--- src/rtl/dfr_reservoir_sequencer_if.sv ---
// Signal bundle between the DFR run-time sequencer and its surroundings:
// config/status, input RAM read port, reservoir step port, history RAM write port, matmul handshake.
interface dfr_reservoir_sequencer_if #(
  parameter int ADDR_WIDTH         = 14,
  parameter int DATA_WIDTH         = 32,
  parameter int HISTORY_ADDR_WIDTH = 20
);
  logic                          start;
  logic                          abort;
  logic [ADDR_WIDTH-1:0]         num_samples;
  logic                          busy;
  logic                          done;
  logic                          history_overflow;
  logic [ADDR_WIDTH-1:0]         input_mem_addr;
  logic [DATA_WIDTH-1:0]         input_mem_dout;
  logic                          reservoir_en;
  logic [DATA_WIDTH-1:0]         reservoir_din;
  logic [DATA_WIDTH-1:0]         reservoir_dout;
  logic                          history_wen;
  logic [HISTORY_ADDR_WIDTH-1:0] history_addr;
  logic [DATA_WIDTH-1:0]         history_din;
  logic                          mm_start;
  logic                          mm_busy;

  modport master (
    input  start, abort, num_samples, input_mem_dout, reservoir_dout, mm_busy,
    output busy, done, history_overflow, input_mem_addr, reservoir_en, reservoir_din,
           history_wen, history_addr, history_din, mm_start
  );

  modport slave (
    output start, abort, num_samples, input_mem_dout, reservoir_dout, mm_busy,
    input  busy, done, history_overflow, input_mem_addr, reservoir_en, reservoir_din,
           history_wen, history_addr, history_din, mm_start
  );
endinterface

--- src/rtl/dfr_reservoir_sequencer.sv ---
// DFR run-time sequencer: streams N samples through the reservoir (VIRTUAL_NODES cycles each),
// logs every reservoir output to the history RAM, then launches the matrix multiply and waits.
module dfr_reservoir_sequencer #(
  parameter int ADDR_WIDTH         = 14,
  parameter int DATA_WIDTH         = 32,
  parameter int HISTORY_ADDR_WIDTH = 20,
  parameter int VIRTUAL_NODES      = 10
) (
  input logic                    S_AXI_ACLK,
  input logic                    S_AXI_ARESETN,
  dfr_reservoir_sequencer_if.master bus
);
  localparam int NCW = $clog2(VIRTUAL_NODES + 1);

  typedef enum logic [2:0] {
    IDLE, RD_ADDR, RD_DATA, NODES, MM_START, MM_WAIT, DONE
  } state_t;

  state_t                        state, state_nx;
  logic [ADDR_WIDTH-1:0]         n_lat, sample_idx, next_idx, addr_q;
  logic [DATA_WIDTH-1:0]         sample_reg;
  logic [HISTORY_ADDR_WIDTH-1:0] hist_ptr;
  logic [NCW-1:0]                node_cnt;
  logic                          ovf, mm_first, last_node, kill, accept;

  assign next_idx  = sample_idx + ADDR_WIDTH'(1);
  assign last_node = (node_cnt == NCW'(VIRTUAL_NODES - 1));
  assign kill      = bus.abort && (state != IDLE);
  assign accept    = (state == IDLE) && bus.start && !bus.abort;

  always_ff @(posedge S_AXI_ACLK or negedge S_AXI_ARESETN) begin
    if (!S_AXI_ARESETN) state <= IDLE;
    else                state <= state_nx;
  end

  always_comb begin
    state_nx = state;
    case (state)
      IDLE:     if (accept) state_nx = (bus.num_samples == '0) ? DONE : RD_ADDR;
      RD_ADDR:  state_nx = RD_DATA;
      RD_DATA:  state_nx = NODES;
      NODES:    if (last_node) state_nx = (next_idx == n_lat) ? MM_START : RD_ADDR;
      MM_START: state_nx = MM_WAIT;
      // engine needs a cycle to register mm_start before its busy is meaningful
      MM_WAIT:  if (!mm_first && !bus.mm_busy) state_nx = DONE;
      DONE:     state_nx = IDLE;
      default:  state_nx = IDLE;
    endcase
    if (kill) state_nx = IDLE;
  end

  always_ff @(posedge S_AXI_ACLK or negedge S_AXI_ARESETN) begin
    if (!S_AXI_ARESETN) begin
      n_lat      <= '0;
      sample_idx <= '0;
      addr_q     <= '0;
      sample_reg <= '0;
      hist_ptr   <= '0;
      node_cnt   <= '0;
      ovf        <= 1'b0;
      mm_first   <= 1'b0;
    end else if (!kill) begin
      case (state)
        IDLE: if (accept) begin
          n_lat      <= bus.num_samples;
          sample_idx <= '0;
          ovf        <= 1'b0;
          if (bus.num_samples != '0) begin
            hist_ptr <= '0;
            addr_q   <= '0;
          end
        end
        RD_DATA: begin
          sample_reg <= bus.input_mem_dout;
          node_cnt   <= '0;
        end
        NODES: begin
          hist_ptr <= hist_ptr + HISTORY_ADDR_WIDTH'(1);
          if (&hist_ptr) ovf <= 1'b1;
          node_cnt <= node_cnt + NCW'(1);
          if (last_node) begin
            sample_idx <= next_idx;
            // address is registered one state ahead so the RAM sees it during RD_ADDR
            if (next_idx != n_lat) addr_q <= next_idx;
          end
        end
        MM_START: mm_first <= 1'b1;
        MM_WAIT:  mm_first <= 1'b0;
        default: ;
      endcase
    end
  end

  always_comb begin
    bus.busy         = (state != IDLE);
    bus.done         = (state == DONE);
    bus.reservoir_en = (state == NODES);
    bus.history_wen  = (state == NODES);
    bus.mm_start     = (state == MM_START);
  end

  assign bus.history_overflow = ovf;
  assign bus.input_mem_addr   = addr_q;
  assign bus.reservoir_din    = sample_reg;
  assign bus.history_addr     = hist_ptr;
  assign bus.history_din      = bus.reservoir_dout;
endmodule

--- src/flat_wrapper.sv ---
// flat-port wrapper written by rule: the top's interface ports become plain ports
module dfr_reservoir_sequencer_flat 
#(
  parameter int ADDR_WIDTH         = 14,
  parameter int DATA_WIDTH         = 32,
  parameter int HISTORY_ADDR_WIDTH = 20,
  parameter int VIRTUAL_NODES      = 10
)
  (S_AXI_ACLK, S_AXI_ARESETN, bus_start, bus_abort, bus_num_samples, bus_input_mem_dout, bus_reservoir_dout, bus_mm_busy, bus_busy, bus_done, bus_history_overflow, bus_input_mem_addr, bus_reservoir_en, bus_reservoir_din, bus_history_wen, bus_history_addr, bus_history_din, bus_mm_start);
  dfr_reservoir_sequencer_if #(.ADDR_WIDTH(ADDR_WIDTH), .DATA_WIDTH(DATA_WIDTH), .HISTORY_ADDR_WIDTH(HISTORY_ADDR_WIDTH)) bus_i ();
  input logic S_AXI_ACLK;
  input logic S_AXI_ARESETN;
  input wire logic [$bits(bus_i.start)-1:0] bus_start;
  input wire logic [$bits(bus_i.abort)-1:0] bus_abort;
  input wire logic [$bits(bus_i.num_samples)-1:0] bus_num_samples;
  input wire logic [$bits(bus_i.input_mem_dout)-1:0] bus_input_mem_dout;
  input wire logic [$bits(bus_i.reservoir_dout)-1:0] bus_reservoir_dout;
  input wire logic [$bits(bus_i.mm_busy)-1:0] bus_mm_busy;
  output wire logic [$bits(bus_i.busy)-1:0] bus_busy;
  output wire logic [$bits(bus_i.done)-1:0] bus_done;
  output wire logic [$bits(bus_i.history_overflow)-1:0] bus_history_overflow;
  output wire logic [$bits(bus_i.input_mem_addr)-1:0] bus_input_mem_addr;
  output wire logic [$bits(bus_i.reservoir_en)-1:0] bus_reservoir_en;
  output wire logic [$bits(bus_i.reservoir_din)-1:0] bus_reservoir_din;
  output wire logic [$bits(bus_i.history_wen)-1:0] bus_history_wen;
  output wire logic [$bits(bus_i.history_addr)-1:0] bus_history_addr;
  output wire logic [$bits(bus_i.history_din)-1:0] bus_history_din;
  output wire logic [$bits(bus_i.mm_start)-1:0] bus_mm_start;
  assign bus_i.start = bus_start;
  assign bus_i.abort = bus_abort;
  assign bus_i.num_samples = bus_num_samples;
  assign bus_i.input_mem_dout = bus_input_mem_dout;
  assign bus_i.reservoir_dout = bus_reservoir_dout;
  assign bus_i.mm_busy = bus_mm_busy;
  assign bus_busy = bus_i.busy;
  assign bus_done = bus_i.done;
  assign bus_history_overflow = bus_i.history_overflow;
  assign bus_input_mem_addr = bus_i.input_mem_addr;
  assign bus_reservoir_en = bus_i.reservoir_en;
  assign bus_reservoir_din = bus_i.reservoir_din;
  assign bus_history_wen = bus_i.history_wen;
  assign bus_history_addr = bus_i.history_addr;
  assign bus_history_din = bus_i.history_din;
  assign bus_mm_start = bus_i.mm_start;
  dfr_reservoir_sequencer #(.ADDR_WIDTH(ADDR_WIDTH), .DATA_WIDTH(DATA_WIDTH), .HISTORY_ADDR_WIDTH(HISTORY_ADDR_WIDTH), .VIRTUAL_NODES(VIRTUAL_NODES)) u_core (.S_AXI_ACLK(S_AXI_ACLK), .S_AXI_ARESETN(S_AXI_ARESETN), .bus(bus_i));
endmodule
--- config.mk ---
export PLATFORM = asap7
export DESIGN_NAME = dfr_reservoir_sequencer_flat
export DESIGN_NICKNAME = d
export VERILOG_FILES = /design/src/rtl/dfr_reservoir_sequencer_if.sv /design/src/rtl/dfr_reservoir_sequencer.sv /design/src/flat_wrapper.sv
export SDC_FILE = /design/constraint.sdc
export NUM_CORES = 1
export LEC_CHECK = 0
export BUFFER_PORTS_ARGS = -buffer_cell BUFx3_ASAP7_75t_R
export CORE_UTILIZATION = 49
export CORNER = BC
export CTS_CLUSTER_DIAMETER = 30
export DETAILED_ROUTE_END_ITERATION = 8
export PLACE_DENSITY = 0.79
export SLEW_MARGIN = 30
export SYNTH_ARGS = -nofsm -noshare
export SYNTH_HDL_FRONTEND = slang
export SYNTH_SLANG_ARGS = --single-unit
--- constraint.sdc ---
# times in ps, capacitances in fF
create_clock -name S_AXI_ACLK -period 255 [get_ports S_AXI_ACLK]
set_input_delay 38.25 -clock S_AXI_ACLK [delete_from_list [all_inputs] [get_ports S_AXI_ACLK]]
set_output_delay 38.25 -clock S_AXI_ACLK [all_outputs]
set_load 5 [all_outputs]
* After elaboration in Yosys (flattened, before gate mapping)
Index checks and enable logic that the tools add are counted.
** Storage, ports and cells
- Flip-flop bits (word level) :: 103
- Latch bits :: 0
- Word-level logic and storage cells :: 77
- Output and inout bits :: 104
- Memory bits (read-only) :: 0
- Input port bits :: 83
- Memories kept :: 0
- RAM bits :: 0
** Cells by class
- Add/sub/neg operators :: 3
- $lt $le $gt $ge :: 0
- Muxes and demuxes :: 23
- Div/mod/pow operators :: 0
- Reductions and logical operators :: 24
- Shift operators :: 0
- Eq/ne operators :: 17
- Bitwise gates (word level) :: 1
- $mul :: 0
** Operator list (number)
- two-way mux 14 bit :: 6
- one-hot mux 14 bit (2 select lines) :: 2
- two-way mux 20 bit :: 2
- one-hot mux 20 bit (2 select lines) :: 1
- adder 20 x 1 -> 20 bit (second input constant) :: 1
- AND reduction 20 bit :: 1
- two-way mux 3 bit :: 6
- one-hot mux 3 bit (6 select lines) :: 1
- adder 14 x 1 -> 14 bit (second input constant) :: 1
- == test 14 bit :: 1
- zero test 14 bit :: 1
- inequality test 14 bit :: 1
- nonzero test 14 bit :: 1
- AND reduction 4 bit :: 3
- == test 3 bit (second input constant) :: 3
- inequality test 3 x 1 -> 1 bit (second input constant) :: 3
- inequality test 2 x 1 -> 1 bit (second input constant) :: 4
- one-hot mux 4 bit (2 select lines) :: 1
- == test 3 x 2 -> 1 bit (second input constant) :: 2
- AND reduction 2 bit :: 3
- AND reduction 3 bit :: 2
- AND reduction 6 bit :: 1
- nonzero test 2 bit :: 3
- adder 4 x 1 -> 4 bit (second input constant) :: 1
- other kinds (10) :: 17

* Logic depth before layout (Yosys ltp)
Gate-level depths: netlist (run 1).
- Depth after elaboration :: 6
- Mapped depth :: 11
- Depth with buffers taken out :: 8

* Worst setup path after synthesis (run 1)
OpenSTA, ideal clock, no wires.
- Kind :: reg2reg
- Start :: register u_core.sample_idx[2]
- End :: register u_core.addr_q[10] (netlist: u_core.bus.input_mem_addr[10])
- Setup time :: 14.7 ps
- Data arrival time :: 258.4 ps
- Data required time :: 240.3 ps
- Slack :: -18.0 ps
- Buffers on the path :: 3
- Clock period less this slack :: 273.0 ps
- Stages on the path, launching flop included :: 11
- Cell sequence :: DFFASRHQNx1 > BUFx6f > OR5x1 > BUFx2 > XNOR2x2 > XNOR2x1 > OA211x2 > AND5x2 > AO21x1 > BUFx6f > AO21x2
** Between the ends
- Longest elaborated chain between the ends :: 4
- Elaborated cells between the ends (all ways) :: 7
- Classes of those cells :: add/sub: 1; eq/ne: 2; mux: 3; reduce/logical: 1
** Ends and longest elaborated chain
- start, declared :: RTL line dfr_reservoir_sequencer.sv:20 : logic [ADDR_WIDTH-1:0] n_lat, sample_idx, next_idx, addr_q;
- start signal, assigned :: RTL line dfr_reservoir_sequencer.sv:82 : sample_idx <= next_idx;
- adder 14 x 1 -> 14 bit (*) :: RTL line dfr_reservoir_sequencer.sv:26 : assign next_idx = sample_idx + ADDR_WIDTH'(1);
- inequality test 14 bit or two-way mux 14 bit (tied branches) :: RTL line dfr_reservoir_sequencer.sv:84 : if (next_idx != n_lat) addr_q <= next_idx;
- inequality test 2 x 1 -> 1 bit (no source line) or two-way mux 14 bit (tied branches)
- AND reduction 6 bit (no source line) or one-hot mux 14 bit (2 select lines) (tied branches)
- end signal, assigned :: RTL line dfr_reservoir_sequencer.sv:84
- end, declared :: RTL line dfr_reservoir_sequencer.sv:20
Every way passes the cells marked *; elsewhere a longest branch is shown, timed or not. The select of a mux whose other input is x is not followed.
A chain may end at the register's enable or synchronous reset.

* Worst setup path in the final report (run 1)
- Start :: register u_core.sample_idx[2]
- End :: register u_core.addr_q[6] (netlist: u_core.bus.input_mem_addr[6])
The elaborated chain is that of the path after synthesis.

==> impl_metrics.json, run 1 <==
{
  "cp_slowest_stage_delay_ps": 48,
  "violations": "negative setup slack",
  "setup_viol": 16,
  "cap_violations": 0,
  "ys_warn_count": 1,
  "hpwl_um": 1350,
  "critPathMaxFanout": 5,
  "crit_family": "simple AND/OR/NAND/NOR gates",
  "grt_pass1_vias": 6085,
  "rows": 48,
  "fillers": 859,
  "period_needed_ps": 267,
  "die_w_um": 15.2,
  "synth-simple-area-share": 0.197,
  "wire_per_inst_um": 1.81,
  "cts-buffers-inserted": 9,
  "worst_pin_slew_ps": 120,
  "root_buffer": "BUFx4",
  "dr_total_vias": 6520,
  "crit_arrival_ps": 302,
  "drt_first_pass_iters": 4,
  "p_leak_nw": 58.4,
  "grt_use_total": 0.0965,
  "syn_inst": 623,
  "synth-compound-area-share": 0.203,
  "wirelength_um": 1810,
  "synth_area_leader_cell": "DFFASRHQNx1",
  "path_class": "reg2reg",
  "cp_num_buf_inv": 2,
  "routabilityCongestion": 0.609,
  "synth.avg_cell_area_sq_um": 0.138,
  "ios": 187,
  "via_per_inst": 6.51,
  "setup_tns_ps": -145,
  "ir_drop_mv": 5.32,
  "cts_tree": "built",
  "power-per-cell-area_nw_per_um2": 22600,
  "final_cells": 1001,
  "coreArea_sq_um": 171,
  "cts.htree.levels": 3,
  "whs_ps": 7.93,
  "synthToLayoutAreaGrowth_pct": 27.8,
  "endpoint_kind": "register",
  "dieArea_sq_um": 232,
  "rsz0062_at_grt": "true",
  "synth_cell_types": 35,
  "synth_comb_area_leader": "compound AO/OA/AOI/OAI gates",
  "num_antenna_cells": 0,
  "grt_max_degree": 47,
  "yosysTopAreaCellShare": 0.455,
  "pre_cts_slack_ps": -8.42,
  "clock-sinks": 103,
  "synthAdderAreaFrac": 0,
  "crit_top_cell": "BUFx3",
  "synth.cell_area_sq_um": 85.8,
  "fmaxAchievable_mhz": 3740,
  "cpMaxStageDelayCell": "DFFASRHQNx1",
  "synthTopCellsByArea": "DFFASRHQNx1 (46%), AO21x1 (7.2%), NOR2x1 (5.3%), BUFx2 (5.0%), INVx1 (4.4%)",
  "min_path_type": "in2reg",
  "path_cells": "BUFx3 -> OR5x1 -> XNOR2x2 -> XNOR2x1 -> OA211x2 -> AND5x2 -> BUFx3 -> OR4x1 -> OAI21x1",
  "grt_pass1_wl_um": 2920,
  "fin_nets": 985,
  "synth-seq-cells": 103,
  "drtIter0Drc": 172,
  "finClkSkew_ps": 4.17,
  "cp-start-kind": "register",
  "drc": 0,
  "yosysSeqAreaShare": 0.455,
  "layout-drive-gt1-share": 0.365,
  "ant_nets": 0,
  "min_period_over_period": 1.05,
  "cp.required_ps": 290,
  "slew_viol_final": 0,
  "start_util": 0.502,
  "cts_buffer_depth": 2,
  "slew_headroom": 0.626,
  "numPortBuffers": 122,
  "clk_latency_ps": 50,
  "grt_overflow_total": 0,
  "synthXorXnorAreaFrac": 0.0321,
  "die_y_um": 15.2,
  "outcome": "finished, violations left",
  "clk_pin_slew_ps": 21,
  "hold_violations": 0,
  "placed_cells": 932,
  "setup_ws_ps": -12.3,
  "finalPower_mw": 2.47
}
[power breakdown]
group / switching, mW / internal (mW)
Combinational: 0.614 / 0.591
Clock: 0.192 / 0.147
Sequential: 0.164 / 0.767
[synthesized netlist by cell type]
cell type	number
AND3x1	22
INVx2	1
AOI211x1	10
OAI21x1	25
OR2x2	20
INVx1	86
OR5x1	1
OA33x2	1
OAI22x1	5
BUFx4f	2
TIEHIx1	1
NAND2x1	30
AOI21x1	15
XOR2x2	7
AND5x2	1
OA211x2	1
BUFx2	59
AO21x1	71
AO221x1	1
OA31x2	3
XNOR2x1	2
DFFASRHQNx1	103
AND4x1	5
AO21x2	4
NOR2x1	52
NOR3x1	3
OR3x1	23
AND5x1	1
XNOR2x2	8
AO32x1	3
AND2x2	7
OR4x1	19
BUFx6f	8
BUFx3	1
OA21x2	22
[sequential cells by signal (all words and copies together), names as in the netlist]
signal,cells
u_core.bus.reservoir_din,32
u_core.bus.history_addr,20
u_core.bus.input_mem_addr,14
u_core.n_lat,14
u_core.sample_idx,14
u_core.node_cnt,4
u_core.state,3
u_core.bus.history_overflow,1
u_core.mm_first,1
[through the flow]
| step | cell area [sq um] | utilization |
|---|---|---|
| 6_report | 110 | 0.642 |
| 4_1_cts | 109 | 0.638 |
| 3_5_place_dp | 104 | 0.607 |
| 2_1_floorplan | 90.3 | - |
| 3_3_place_gp | 104 | 0.607 |
| 5_1_grt | 110 | 0.642 |
[final cells by class]
type                    count  area (sq um)  share of cell area
inverters                  87          3.82              0.0348
clock inverters             2         0.175             0.00160
multi-input cells         362          37.2               0.339
clock buffers              12          1.46              0.0133
well taps                  96          2.80              0.0255
flip-flops and latches    103          39.0               0.356
tie cells                 103          4.51              0.0411
repair buffers            236          20.7               0.188
[cells by family (layout without fill, tap and decap cells)]
logic type / after synthesis / after routing
simple gates: 184 / 184
other cells: 1 / 103
xor+xnor: 17 / 17
flops: 103 / 103
buf+inv: 157 / 337
compound gates: 161 / 161
[timing repair]
item                       CTS  global route
gates cloned                 1             0
setup endpoints to repair   16            19
pin swaps                    1             4
hold buffers                46             1
setup buffers                3             4
hold endpoints to repair    46             8
gates resized for setup      4             7
[cell usage in the layout, fill, tap and decap left out, drive strengths merged, types with 10 or more instances in the layout]
cell	n
XNOR2	10
TIEHI	103
DFFASRHQN	103
AND3	22
AOI211	10
OR2	20
AOI21	15
OR4	19
NAND2	30
OA21	22
INV	89
BUF	248
OR3	23
OAI21	25
AO21	75
NOR2	52
[worst paths after layout]
| path | startpoint | endpoint | slack (ps) | cells past startpoint |
|---|---|---|---|---|
| worst max-delay path | u_core.sample_idx[2] | u_core.bus.input_mem_addr[6] | -12 | 9 |
| worst min-delay path | bus_abort | u_core.mm_first | 8 | 3 |
| worst max register to register | u_core.sample_idx[2] | u_core.bus.input_mem_addr[6] | -12 | 9 |
| worst min register to register | u_core.bus.history_overflow | u_core.bus.history_overflow | 39 | 1 |
| max in group asynchronous | S_AXI_ARESETN | u_core.n_lat[0] | 171 | 3 |
| min in group asynchronous | S_AXI_ARESETN | u_core.bus.reservoir_din[14] | 11 | 2 |
[worst reg2reg max path: stages (launching register included)]
cell and delay [ps]:
DFFASRHQNx1 48, BUFx3 18, OR5x1 43, XNOR2x2 26, XNOR2x1 15, OA211x2 27, AND5x2 21, BUFx3 19
OR4x1 30, OAI21x1 7
[per-layer routing]
| metal | wire length, um | share of wire | up-vias | track usage |
|---|---|---|---|---|
| M2 | 664 | 0.37 | 3493 | 0.227 |
| M6 | 0 | 0 | 0 | 0.000554 |
| M3 | 876 | 0.48 | 453 | 0.192 |
| M5 | 65 | 0.036 | 4 | 0.0300 |
| M4 | 202 | 0.11 | 111 | 0.0239 |
| M1 | - | - | 2459 | - |
| M7 | 0 | 0 | - | 0 |
No activity file was read; power rests on OpenSTA's default activity.
==> run 2, diff against run 1 <==
--- a/config.mk
+++ b/config.mk
@@ -6,11 +6,10 @@
 export NUM_CORES = 1
 export LEC_CHECK = 0
 export BUFFER_PORTS_ARGS = -buffer_cell BUFx3_ASAP7_75t_R
-export CORE_UTILIZATION = 49
+export CORE_UTILIZATION = 36
 export CORNER = BC
 export CTS_CLUSTER_DIAMETER = 30
 export DETAILED_ROUTE_END_ITERATION = 8
-export PLACE_DENSITY = 0.79
 export SLEW_MARGIN = 30
 export SYNTH_ARGS = -nofsm -noshare
 export SYNTH_HDL_FRONTEND = slang
==> run 2 against run 1 <==
Net effect:
- the flow still finishes with violations (negative setup slack)
- largest power group unchanged
- combinational power is essentially flat
- die area grew 31%
- sequential cell count is the same
- non-clock buffer count shrank 3
- clock-buffer cell count shrank 1
- fmax grew 0.47%
- total power shrank 0.66%
- register-to-register slack is essentially flat
- via count shrank 4.4%
- worst setup slack gained 1.2 ps
- design area grew 0.31%
==> impl_metrics.json, run 2 (same netlist as run 1, synthesis figures left out) <==
{
  "outcome": "finished, violations left",
  "violations": "negative setup slack",
  "ios": 187,
  "start_util": 0.369,
  "setup_viol": 15,
  "cts_tree": "built",
  "r2r_end": "u_core.bus.input_mem_addr[0]",
  "path_class": "reg2reg",
  "placed_cell_area_sq_um": 104,
  "rows": 56,
  "cp-start-kind": "register",
  "routabilityCongestion": 0.562,
  "grt_max_degree": 48,
  "slew_viol_final": 0,
  "min_path_type": "in2async",
  "setup_ws_ps": -11.1,
  "clk_pin_slew_ps": 24,
  "die_w_um": 17.4,
  "dr_total_vias": 6235,
  "wire_per_inst_um": 1.72,
  "slew_headroom": 0.556,
  "clk_latency_ps": 51,
  "num_antenna_cells": 0,
  "critPathMaxFanout": 9,
  "period_needed_ps": 266,
  "multi_input_area_sq_um": 37.1,
  "die_y_um": 17.4,
  "numPortBuffers": 122,
  "whs_ps": 2.00,
  "drc": 0,
  "critPathCapture": "u_core.bus.input_mem_addr[0]",
  "layout_common_cells": "BUFx3 (175), DFFASRHQNx1 (103), TIEHIx1 (103), INVx1 (86), AO21x1 (71)",
  "cts_buffer_depth": 2,
  "grt_overflow_total": 0,
  "grt_use_total": 0.0712,
  "grt_pass1_vias": 5851,
  "cts-buffers-inserted": 9,
  "layout-drive-gt1-share": 0.360,
  "final_common_cell": "BUFx3",
  "dieArea_sq_um": 304,
  "cap_violations": 0,
  "drtIter0Drc": 112,
  "final_cell_area_sq_um": 110,
  "r2r_start": "u_core.sample_idx[2]",
  "p_leak_nw": 57.9,
  "cp.required_ps": 291,
  "fin_nets": 982,
  "root_buffer": "BUFx4",
  "rsz0062_at_grt": "true",
  "finClkSkew_ps": 4.04,
  "clock-sinks": 103,
  "endpoint_kind": "register",
  "grt_pass1_wl_um": 2840,
  "hpwl_um": 1310,
  "worst_pin_slew_ps": 142,
  "coreArea_sq_um": 233,
  "largest_register_ffs": 32,
  "fmaxAchievable_mhz": 3760,
  "ir_drop_mv": 8.25,
  "ant_nets": 0,
  "synthToLayoutAreaGrowth_pct": 28.2,
  "seq_area_sq_um": 39.0,
  "fillers": 1239,
  "via_per_inst": 6.14,
  "min_period_over_period": 1.04,
  "power-per-cell-area_nw_per_um2": 22400,
  "cp-startpoint": "u_core.sample_idx[2]",
  "hold_violations": 0,
  "finalPower_mw": 2.46,
  "drt_first_pass_iters": 4,
  "wirelength_um": 1740,
  "r2r_slack_ps": -11,
  "cts.htree.levels": 3,
  "crit_arrival_ps": 302,
  "post-route-util": 0.473,
  "rr_worst_depth": 9
}
run 2: cell types whose count changed in the layout (fill, tap and decap cells not counted), sizes merged:
cell	change
CKINVDC	+1
BUF	-4
INV	+2
run 2: power by group:
group	internal [mW]	switching, mW	total [mW]
combinational	0.590	0.602	1.19
clock	0.123	0.214	0.337
sequential	0.766	0.163	0.930
run 2: worst max-delay path, cell delays in order, from the launching register on:
cell and delay (ps):
DFFASRHQNx1 52, OR4x1 30, BUFx6f 17, OR3x1 25, AO221x1 22, AO32x1 23
AND5x2 26, BUFx6f 16, OR4x1 29, OAI21x1 6
run 2: per-stage QoR:
| stage | setup slack, ps | std cells | setup TNS (ps) |
|---|---|---|---|
| floorplan | -15.6 | 725 | -220 |
| global placement | -3.37 | 944 | -18.6 |
| detailed placement | -5.26 | 944 | -50.8 |
| CTS | -9.49 | 1013 | -124 |
| global route | -15.9 | 1016 | -222 |
| finish | -11.1 | 1016 | -136 |
run 2: timing repair:
action                                  CTS  global route
setup buffers                             4             3
hold buffers                             47             0
endpoints found under the hold margin    50             0
cloned                                    2             0
pin swaps                                 9             1
endpoints found under the setup margin   17            18
gates resized for setup                   2             2
run 2: area by class of cell:
type,instances,share of cell area
flip-flops and latches,103,0.355
clock buffers,11,0.0106
repair buffers,233,0.185
multi-input cells,362,0.338
tie cells,103,0.0410
inverters,87,0.0347
well taps,112,0.0297
clock inverters,5,0.00623
run 2: worst min path at each step:
stage / start / end / slack, ps / depth (start not counted)
final: S_AXI_ARESETN / u_core.bus.history_addr[11] / 2 / 2
after global routing: bus_input_mem_dout[16] / u_core.bus.reservoir_din[16] / 3 / 3
after CTS: bus_abort / u_core.mm_first / 5 / 3
after detailed placement: u_core.bus.history_overflow / u_core.bus.history_overflow / 38 / 1
after global placement: u_core.bus.history_overflow / u_core.bus.history_overflow / 39 / 1
after floorplan: S_AXI_ARESETN / u_core.bus.history_addr[0] / 21 / 0
run 2: routing by layer:
metal / vias to the layer above / track usage / routed length [um]
M2: 3357 / 0.177 / 753
M3: 283 / 0.131 / 780
M6: 0 / 0.00124 / 1
M7: - / 0 / 0
M5: 10 / 0.0237 / 71
M4: 128 / 0.0199 / 136
M1: 2457 / - / -
==> run 3, diff against run 2 <==
--- a/config.mk
+++ b/config.mk
@@ -6,10 +6,11 @@
 export NUM_CORES = 1
 export LEC_CHECK = 0
 export BUFFER_PORTS_ARGS = -buffer_cell BUFx3_ASAP7_75t_R
-export CORE_UTILIZATION = 36
+export CORE_UTILIZATION = 39
 export CORNER = BC
 export CTS_CLUSTER_DIAMETER = 30
 export DETAILED_ROUTE_END_ITERATION = 8
+export PLACE_DENSITY = 0.66
 export SLEW_MARGIN = 30
 export SYNTH_ARGS = -nofsm -noshare
 export SYNTH_HDL_FRONTEND = slang
==> run 3 against run 2 <==
Net effect:
- the flow still finishes with violations (negative setup slack)
- utilization up 3.7 points
- cell count down 1.2%
- sequential share of layout area about the same
- wire length unchanged
- highest routed layer unchanged
==> impl_metrics.json, run 3 (same netlist as run 1, synthesis figures left out) <==
{
  "p_leak_nw": 57.3,
  "slew_viol_final": 0,
  "grt_pass1_vias": 5828,
  "final_cells": 1004,
  "cp.required_ps": 290,
  "rsz0062_at_grt": "true",
  "r2r_end": "u_core.bus.input_mem_addr[8]",
  "numPortBuffers": 122,
  "rr_worst_depth": 9,
  "die_y_um": 16.8,
  "hpwl_um": 1320,
  "path_cells": "BUFx3 -> OR5x1 -> XNOR2x2 -> XNOR2x1 -> OA211x2 -> AND5x2 -> BUFx3 -> OR4x1 -> OAI21x1",
  "rows": 54,
  "cp-start-kind": "register",
  "clk_latency_ps": 51,
  "layout_common_cells": "BUFx3 (167), DFFASRHQNx1 (103), TIEHIx1 (103), INVx1 (86), AO21x1 (70)",
  "hold_violations": 0,
  "drt_first_pass_iters": 4,
  "cts_buffer_depth": 2,
  "dieArea_sq_um": 283,
  "dr_total_vias": 6234,
  "ant_nets": 0,
  "path_class": "reg2reg",
  "finClkSkew_ps": 4.34,
  "largest_register_ffs": 32,
  "wire_per_inst_um": 1.74,
  "crit_top_cell": "BUFx3",
  "period_needed_ps": 264,
  "final_cell_area_sq_um": 110,
  "routabilityCongestion": 0.560,
  "wirelength_um": 1740,
  "setup_viol": 14,
  "grt_overflow_total": 0,
  "start_util": 0.398,
  "fin_nets": 975,
  "endpoint_kind": "register",
  "cts-buffers-inserted": 9,
  "slew_headroom": 0.674,
  "r2r_start": "u_core.sample_idx[4]",
  "power-per-cell-area_nw_per_um2": 22500,
  "layout-drive-gt1-share": 0.355,
  "synthToLayoutAreaGrowth_pct": 28.0,
  "placed_cell_area_sq_um": 104,
  "cts_tree": "built",
  "clock-sinks": 103,
  "drc": 0,
  "coreArea_sq_um": 216,
  "cts.htree.levels": 3,
  "grt_max_degree": 46,
  "ir_drop_mv": 7.62,
  "cp_slowest_stage_delay_ps": 45,
  "fmaxAchievable_mhz": 3780,
  "clk_pin_slew_ps": 23,
  "num_antenna_cells": 0,
  "outcome": "finished, violations left",
  "cap_violations": 0,
  "final_common_cell": "BUFx3",
  "ios": 187,
  "via_per_inst": 6.21,
  "setup_ws_ps": -9.23,
  "min_period_over_period": 1.04,
  "pre_cts_slack_ps": -7.85,
  "placed_cells": 940,
  "drtIter0Drc": 117,
  "violations": "negative setup slack",
  "root_buffer": "BUFx4",
  "grt_use_total": 0.0758,
  "die_w_um": 16.8,
  "worst_pin_slew_ps": 104,
  "cpMaxStageDelayCell": "DFFASRHQNx1",
  "grt_pass1_wl_um": 2810,
  "critPathMaxFanout": 5,
  "r2r_slack_ps": -9,
  "min_path_type": "in2async",
  "crit_arrival_ps": 300
}
==> run 3: cell count changes in the layout (fill, tap and decap cells not counted), sizes merged <==
| cell | delta |
|---|---|
| CKINVDC | +2 |
| INV | -2 |
| BUF | -8 |
==> run 3: cell type report <==
| type | count | area (sq um) |
|---|---|---|
| Clock buffer | 10 | 1.15 |
| Clock inverter | 5 | 1.20 |
| Fill cell | 1164 | 106 |
| Inverter | 87 | 3.82 |
| Multi-Input combinational cell | 362 | 37.1 |
| Sequential cell | 103 | 39.0 |
| Tap cell | 108 | 3.15 |
| Tie cell | 103 | 4.51 |
| Timing Repair Buffer | 226 | 19.8 |
==> run 3: through the flow <==
step	hold WS [ps]	TNS, ps	power, mW	utilization
after floorplan	21.3	-220	1.81	-
after global placement	38.6	-40.0	2.11	0.480
after detailed placement	38.5	-76.9	2.12	0.480
after CTS	4.95	-78.7	2.48	0.508
after global routing	4.34	-210	2.56	0.509
final	6.43	-81.6	2.47	0.509
==> run 3: where the power goes <==
| part | internal (mW) | switching [mW] |
|---|---|---|
| logic | 0.586 | 0.601 |
| registers | 0.766 | 0.164 |
| clock network | 0.131 | 0.221 |
==> run 3: worst max-delay path: cells and delay by family (launching register included) <==
| kind | cells | cell delay (ps) |
|---|---|---|
| buffers and inverters | 2 | 36 |
| AO/OA/AOI/OAI | 2 | 33 |
| flip-flops | 1 | 45 |
| AND/OR/NAND/NOR | 3 | 94 |
| XOR/XNOR | 2 | 40 |
==> run 3: worst max-delay path by stage <==
| stage | startpoint | end | slack, ps | cells past startpoint |
|---|---|---|---|---|
| after floorplan | u_core.sample_idx[1] | u_core.bus.input_mem_addr[10] | -16 | 11 |
| after global placement | u_core.sample_idx[4] | u_core.bus.input_mem_addr[12] | -5 | 9 |
| after detailed placement | u_core.sample_idx[4] | u_core.bus.input_mem_addr[12] | -8 | 9 |
| after CTS | u_core.sample_idx[1] | u_core.bus.input_mem_addr[8] | -9 | 9 |
| after global routing | u_core.sample_idx[4] | u_core.bus.input_mem_addr[8] | -17 | 9 |
| final | u_core.sample_idx[4] | u_core.bus.input_mem_addr[8] | -9 | 9 |
==> run 3: layer usage <==
layer	wire length (um)	vias to the layer above	GRT usage
M6	2	0	0.00201
M4	156	110	0.0175
M3	783	328	0.141
M5	72	16	0.0270
M7	0	-	0
M1	-	2442	-
M2	728	3338	0.187
==> run 3: timing repair <==
action	4_1_cts	5_1_grt
gates cloned	0	1
setup buffers	1	0
endpoints found under the hold margin	80	0
endpoints found under the setup margin	16	18
hold buffers	47	0
pin swaps	1	2
resized for setup	2	6
